File: config.mk
export PLATFORM = ihp-sg13g2
export DESIGN_NAME = quant_stream
export DESIGN_NICKNAME = d
export VERILOG_FILES = /design/src/rtl/quant_stream.sv
export SDC_FILE = /design/constraint.sdc
export NUM_CORES = 2
export LEC_CHECK = 0
export ABC_CLOCK_PERIOD_IN_PS = 12300
export BUFFER_PORTS_ARGS = -buffer_cell sg13g2_buf_2
export CORE_AREA = 18 18 469 472
export DETAILED_ROUTE_END_ITERATION = 8
export DIE_AREA = 0 0 487 490
export SLEW_MARGIN = 40
export SYNTH_ARGS = -nofsm -noshare
export SYNTH_HDL_FRONTEND = slang
export SYNTH_SLANG_ARGS = --single-unit
File: constraint.sdc
create_clock -name clk -period 12.3 [get_ports clk]
set_clock_uncertainty 0.15 [all_clocks]
set_input_delay 1.23 -clock clk [delete_from_list [all_inputs] [get_ports clk]]
set_output_delay 1.23 -clock clk [all_outputs]
set_load 0.01 [all_outputs]
File: src/rtl/quant_stream.sv
// Streaming FP32 -> signed OUT_W-bit quantizer: q = clip(round(x * scale_inv) + zero_point).
// Two register stages (unpack/multiply, then shift/round/clip) with valid/ready on both sides.
module quant_stream #(
    parameter int OUT_W      = 8,
    parameter int ROUND_MODE = 0,
    parameter int SYMMETRIC  = 0,
    parameter int SATCNT_W   = 16
) (
    input  logic                clk,
    input  logic                rst_n,
    input  logic                in_valid,
    output logic                in_ready,
    input  logic [31:0]         in_data,
    input  logic [31:0]         scale_inv,
    input  logic [OUT_W-1:0]    zero_point,
    output logic                out_valid,
    input  logic                out_ready,
    output logic [OUT_W-1:0]    out_data,
    output logic                out_sat,
    output logic                out_nan,
    input  logic                amax_clr,
    output logic [31:0]         amax,
    output logic [SATCNT_W-1:0] sat_count
);

    localparam int MAG_W = OUT_W + 2;
    localparam int SUM_W = OUT_W + 3;
    localparam int HI_I  = (1 << (OUT_W - 1)) - 1;
    localparam int LO_I  = (SYMMETRIC != 0) ? -HI_I : -HI_I - 1;
    localparam logic signed [SUM_W-1:0] CLIP_HI = SUM_W'(HI_I);
    localparam logic signed [SUM_W-1:0] CLIP_LO = SUM_W'(LO_I);
    // Magnitude cap 2^(OUT_W+1): far enough out that any zero_point still clips.
    localparam logic [MAG_W-1:0] MAG_CAP = {2'b10, {OUT_W{1'b0}}};

    logic adv1, adv2;
    logic v1, v2;

    assign adv2      = !v2 || out_ready;
    assign adv1      = !v1 || adv2;
    assign in_ready  = adv1;
    assign out_valid = v2;

    // ---------------- stage 1: unpack and multiply ----------------
    logic              sx, ss;
    logic [7:0]        ex, es;
    logic [22:0]       fx, fs;
    logic              x_zero, s_zero, x_inf, s_inf, x_nan, s_nan;
    logic              nan_c, inf_c, zero_c;
    logic [47:0]       mant_c;
    logic signed [9:0] exp_c;

    assign sx = in_data[31];
    assign ex = in_data[30:23];
    assign fx = in_data[22:0];
    assign ss = scale_inv[31];
    assign es = scale_inv[30:23];
    assign fs = scale_inv[22:0];

    assign x_zero = (ex == 8'h00);
    assign s_zero = (es == 8'h00);
    assign x_inf  = (ex == 8'hFF) && (fx == 23'd0);
    assign s_inf  = (es == 8'hFF) && (fs == 23'd0);
    assign x_nan  = (ex == 8'hFF) && (fx != 23'd0);
    assign s_nan  = (es == 8'hFF) && (fs != 23'd0);

    assign nan_c  = x_nan || s_nan || (x_inf && s_zero) || (s_inf && x_zero);
    assign inf_c  = (x_inf || s_inf) && !nan_c;
    assign zero_c = (x_zero || s_zero) && !nan_c && !inf_c;

    assign mant_c = 48'({1'b1, fx}) * 48'({1'b1, fs});
    // Product value is mant_c * 2^exp_c; range -298..208 fits 10 bits signed.
    assign exp_c  = $signed({2'b00, ex}) + $signed({2'b00, es}) - 10'sd300;

    logic [47:0]             mant1;
    logic signed [9:0]       exp1;
    logic                    sign1, nan1, inf1, zero1;
    logic signed [OUT_W-1:0] zp1;

    always_ff @(posedge clk or negedge rst_n) begin
        if (!rst_n) begin
            v1    <= 1'b0;
            mant1 <= '0;
            exp1  <= '0;
            sign1 <= 1'b0;
            nan1  <= 1'b0;
            inf1  <= 1'b0;
            zero1 <= 1'b0;
            zp1   <= '0;
        end else if (adv1) begin
            v1 <= in_valid;
            if (in_valid) begin
                mant1 <= mant_c;
                exp1  <= exp_c;
                sign1 <= sx ^ ss;
                nan1  <= nan_c;
                inf1  <= inf_c;
                zero1 <= zero_c;
                zp1   <= zero_point;
            end
        end
    end

    // ---------------- stage 2: shift, round, offset, clip ----------------
    logic [9:0]              neg_e;
    logic [5:0]              sh_c;
    logic [95:0]             shifted;
    logic [47:0]             floor_v;
    logic                    rbit, sticky, inc;
    logic [48:0]             rounded;
    logic [MAG_W-1:0]        mag_c;
    logic signed [SUM_W-1:0] val_c, sum_c, clip_c;
    logic                    sat_c;
    logic [OUT_W-1:0]        data_c;

    // Beyond a 50-bit right shift the value is below 0.25, so clamping the shift is exact.
    assign neg_e   = 10'(-exp1);
    assign sh_c    = (neg_e > 10'd50) ? 6'd50 : neg_e[5:0];
    assign shifted = {mant1, 48'd0} >> sh_c;
    assign floor_v = shifted[95:48];
    assign rbit    = shifted[47];
    assign sticky  = |shifted[46:0];
    assign inc     = (ROUND_MODE == 0) && rbit && (sticky || floor_v[0]);
    assign rounded = {1'b0, floor_v} + 49'(inc);

    always_comb begin
        mag_c = '0;
        if (zero1)
            mag_c = '0;
        else if (inf1 || !exp1[9])
            mag_c = MAG_CAP;
        else if (rounded >= 49'(MAG_CAP))
            mag_c = MAG_CAP;
        else
            mag_c = rounded[MAG_W-1:0];
    end

    assign val_c = sign1 ? -$signed({1'b0, mag_c}) : $signed({1'b0, mag_c});
    assign sum_c = val_c + $signed({{3{zp1[OUT_W-1]}}, zp1});

    always_comb begin
        clip_c = sum_c;
        sat_c  = 1'b0;
        if (sum_c > CLIP_HI) begin
            clip_c = CLIP_HI;
            sat_c  = 1'b1;
        end else if (sum_c < CLIP_LO) begin
            clip_c = CLIP_LO;
            sat_c  = 1'b1;
        end
    end

    assign data_c = clip_c[OUT_W-1:0];

    always_ff @(posedge clk or negedge rst_n) begin
        if (!rst_n) begin
            v2       <= 1'b0;
            out_data <= '0;
            out_sat  <= 1'b0;
            out_nan  <= 1'b0;
        end else if (adv2) begin
            v2 <= v1;
            if (v1) begin
                out_data <= nan1 ? '0 : data_c;
                out_sat  <= nan1 ? 1'b0 : sat_c;
                out_nan  <= nan1;
            end
        end
    end

    // ---------------- calibration and saturation statistics ----------------
    logic in_is_nan;
    assign in_is_nan = x_nan;

    always_ff @(posedge clk or negedge rst_n) begin
        if (!rst_n) begin
            amax <= '0;
        end else if (amax_clr) begin
            amax <= '0;
        end else if (in_valid && in_ready && !in_is_nan && (in_data[30:0] > amax[30:0])) begin
            amax <= {1'b0, in_data[30:0]};
        end
    end

    always_ff @(posedge clk or negedge rst_n) begin
        if (!rst_n) begin
            sat_count <= '0;
        end else if (v2 && out_ready && out_sat && (sat_count != {SATCNT_W{1'b1}})) begin
            sat_count <= sat_count + 1'b1;
        end
    end

endmodule

==> Flow_metrics.wiki <==
{| class="wikitable"
! Metric !! Value
|-
| Setup repair after global routing missed its margin || false
|-
| Post-placement setup slack || 4.57 ns
|-
| Cell row count || 119
|-
| Arrival @ worst endpoint || 7.44 ns
|-
| Starting density of the core || 34.9%
|-
| Total non-filler cell area in the finished layout || 0.0706 mm²
|-
| Clock buffer depth || 3
|-
| Placed Instances || 6,214
|-
| Area of the mapped netlist || 0.0707 mm²
|-
| Die boundary height || 490 µm
|-
| Share of the synthesized area in the top cell type || 16.1%
|-
| Largest area contributor in the netlist || sg13g2_xnor2_1
|-
| Maximum number of pins on one net before global-route repair || 17
|-
| Post-route DRC || 0
|-
| Count of antenna-violating nets left after detailed routing || 0
|-
| Area occupied by registers || 0.00632 mm²
|-
| PwrDens || 124 mW/mm²
|-
| Signed area change from the synthesized netlist to the final layout || -0.0334%
|-
| Area of the die || 0.239 mm²
|-
| Hold buffers post-CTS || 0
|-
| Antenna violations before repair || 1
|-
| RePlAce Congestion || 0.502
|-
| Slowest cell on the critical path || sg13g2_a221oi_1
|-
| Switching part of the total || 51.7%
|-
| I/O pin total || 137
|-
| Timing endpoint of the critical path || mant1[46]
|-
| Most common cell after layout, fill and taps aside || sg13g2_nand2_1
|-
| Placed standard-cell area || 0.0684 mm²
|-
| Top flip-flop cell by instance count after synthesis || sg13g2_dfrbpq_1
|-
| Post-route minimum period || 7.42 ns
|-
| Destination of the worst register-to-register timing path || out_data[2]
|-
| Setup violation total in the final timing report || 0
|-
| Number of standard cells after synthesis || 6,332
|-
| Crit Path Class || primary input to register
|-
| Clock network power share || 9.0%
|-
| Final cell count without fillers || 6,264
|-
| Result of the run || finished, violations left
|-
| Violations in the final reports || fanout limit
|-
| Worst max-slew margin expressed relative to the limit || 76.0%
|-
| Min-Delay Path Depth || 1
|-
| Actual transition at the worst max-transition pin || 0.602 ns
|-
| Synthesis warning total || 1
|-
| Most Frequent Cell on Critical Path || sg13g2_o21ai_1
|-
| Startpoint of the lowest-slack register-to-register path || exp1[1]
|-
| Fraction of layout instances using a drive strength above 1 || 3.26%
|-
| Diodes inserted || 0
|-
| Final hold viol count || 0
|-
| Power spent charging and discharging nets || 4.52 mW
|-
| Min-delay worst type || register to register
|-
| Comb power frac || 80.9%
|-
| Max-cap viol count || 0
|-
| Horiz. Die Dim || 487 µm
|-
| Global route overflow || 0
|-
| Global-route usage over all layers || 8.35%
|-
| Unique masters post-synth || 40
|-
| Number of search-and-repair iterations in the first detailed-routing pass || 5
|-
| Period utilisation layout || 60.3%
|-
| Fill cell count || 13,700
|-
| Number of cell instances on the worst register-to-register path || 37
|-
| Number of storage elements in the synthesis netlist || 129
|-
| Tap cells || 0
|-
| Timing startpoint of the critical path || in_data[2]
|-
| Via total after detailed routing || 41,000
|-
| Routed wire length || 160,000 µm
|-
| Post-layout nets || 6,342
|-
| Vias in the first global route || 39,700
|-
| Required time worst endpoint || 12.32 ns
|-
| Post-detail-place hpwl || 135,000 µm
|-
| CTS root buffer || sg13g2_buf_16
|-
| Worst-case hold slack || 0.133 ns
|-
| Placeable Area || 0.203 mm²
|-
| Mapped Avg Cell Area || 11.2 µm²
|-
| Crit-path max FO || 8
|-
| Combined area of the multi-input logic cells || 0.0567 mm²
|-
| Largest stage delay on the critical path || 0.34 ns
|-
| Lkg Pwr || 8510 nW
|-
| Final-report max-slew violation count || 0
|-
| Number of buffers created by CTS || 49
|-
| Synthesized Nets || 6,409
|-
| Type of element launching the critical path || primary input
|-
| Maximum VDD drop || 0.0444 V
|-
| Leading post-synthesis cells by cell area || sg13g2_xnor2_1, sg13g2_nand2_1, sg13g2_dfrbpq_1, sg13g2_o21ai_1, sg13g2_xor2_1
|-
| Mean number of vias per cell || 6.54
|-
| DRC marker count from the first detailed-route iteration || 2,332
|-
| Sequential group share of total power || 10.0%
|-
| Number of max-fanout violations in the final report || 1
|-
| Clk sink count || 129
|-
| Setup slack of the most critical reg-to-reg path || 5.44 ns
|-
| Clock latency at the later pin of the worst-skew pair || 0.32 ns
|-
| Wire length per cell || 25.5 µm
|-
| Critical path endpoint category || register
|-
| Worst path setup slack after routing || 4.88 ns
|-
| Maximum achievable frequency || 135 MHz
|-
| Highest-count cells in the layout ignoring fill and taps || sg13g2_nand2_1, sg13g2_xnor2_1, sg13g2_o21ai_1, sg13g2_nor2_1, sg13g2_buf_1
|-
| Wire length of the first global-routing pass || 251,000 µm
|-
| Sequential fraction of the synthesis area || 8.94%
|-
| Resize count post-CTS || 0
|-
| TritonCTS clock tree || done
|-
| Port bufs || 135
|-
| Internal power summed over all cells || 4.21 mW
|-
| Total Negative Setup Slacks || 0 ns
|-
| Clock-pin slew of the registers on the worst-case setup and hold paths || 0.02 ns
|-
| Number of H-tree levels || 5
|-
| Post-CTS setup-driven buffer insertion count || 0
|}
==> synthesized netlist by cell type, types with 161 or more instances <==
library cell / number
sg13g2_o21ai_1: 664
sg13g2_a21oi_1: 405
sg13g2_inv_1: 164
sg13g2_a22oi_1: 161
sg13g2_buf_1: 457
sg13g2_nor2_1: 468
sg13g2_or2_1: 170
sg13g2_nand3_1: 184
sg13g2_xor2_1: 272
sg13g2_nand2_1: 1003
sg13g2_xnor2_1: 783
sg13g2_and2_1: 194
==> final cells by class <==
type / count / area share, %
tie: 1 / 0.0103
sequential: 129 / 8.95
clock buffer: 49 / 3.15
multi-input combinational: 5331 / 80.2
inverter: 166 / 1.28
timing repair buffer: 587 / 6.38
clock inverter: 1 / 0.00771
==> how the worst min path moves through the flow <==
| stage | startpoint | to | slack [ns] |
|---|---|---|---|
| 2_1_floorplan | exp1[7] | exp1[7] | 0.12 |
| 6_report | sat_count[6] | sat_count[6] | 0.13 |
| 4_1_cts | exp1[1] | exp1[1] | 0.13 |
| 3_3_place_gp | exp1[1] | exp1[1] | 0.13 |
| 5_1_grt | exp1[1] | exp1[1] | 0.14 |
| 3_5_place_dp | exp1[1] | exp1[1] | 0.13 |
==> metrics by stage <==
step	power (mW)	util, %
global route	9.57	34.8
global placement	7.78	33.7
CTS	8.71	34.8
detailed placement	7.90	33.7
floorplan	6.77	-
finish	8.74	34.8
==> power by group through the flow <==
stage                     registers, mW  clock network [mW]  logic (mW)
after floorplan                   0.820                   0        5.95
after CTS                         0.877               0.788        7.05
final                             0.877               0.789        7.07
after detailed placement          0.879                   0        7.02
after global placement            0.877                   0        6.91
after global routing              0.890               0.813        7.87
==> cells by family after synthesis <==
kind of cell    Yosys count  synth area share [%]
mux                     167                  6.49
compound gates         1444                  20.2
flops                   129                  8.94
xor+xnor               1055                  21.7
other cells               1                0.0103
buf+inv                 871                  10.8
simple gates           2665                  31.8
==> routing by layer <==
metal | share of wire, % | routed length [µm] | track usage (%)
Metal5 | 0.031 | 49 | 0
Metal4 | 4.8 | 7670 | 0.273
Metal2 | 50 | 79300 | 19.7
Metal3 | 46 | 72900 | 14.0
==> state kept, by name (all words and copies together) (netlist names), 8 cells and up <==
signal / count
exp1: 10
amax: 31
mant1: 48
sat_count: 16
zp1: 8
out_data: 8
==> critical path: cells and delay by family <==
kind	cells	cell delay, ns
AND/OR/NAND/NOR	9	1.44
AO/OA/AOI/OAI	20	3.05
buffers and inverters	7	1.22
XOR/XNOR	4	0.49
(Power assumes the default switching activity.)
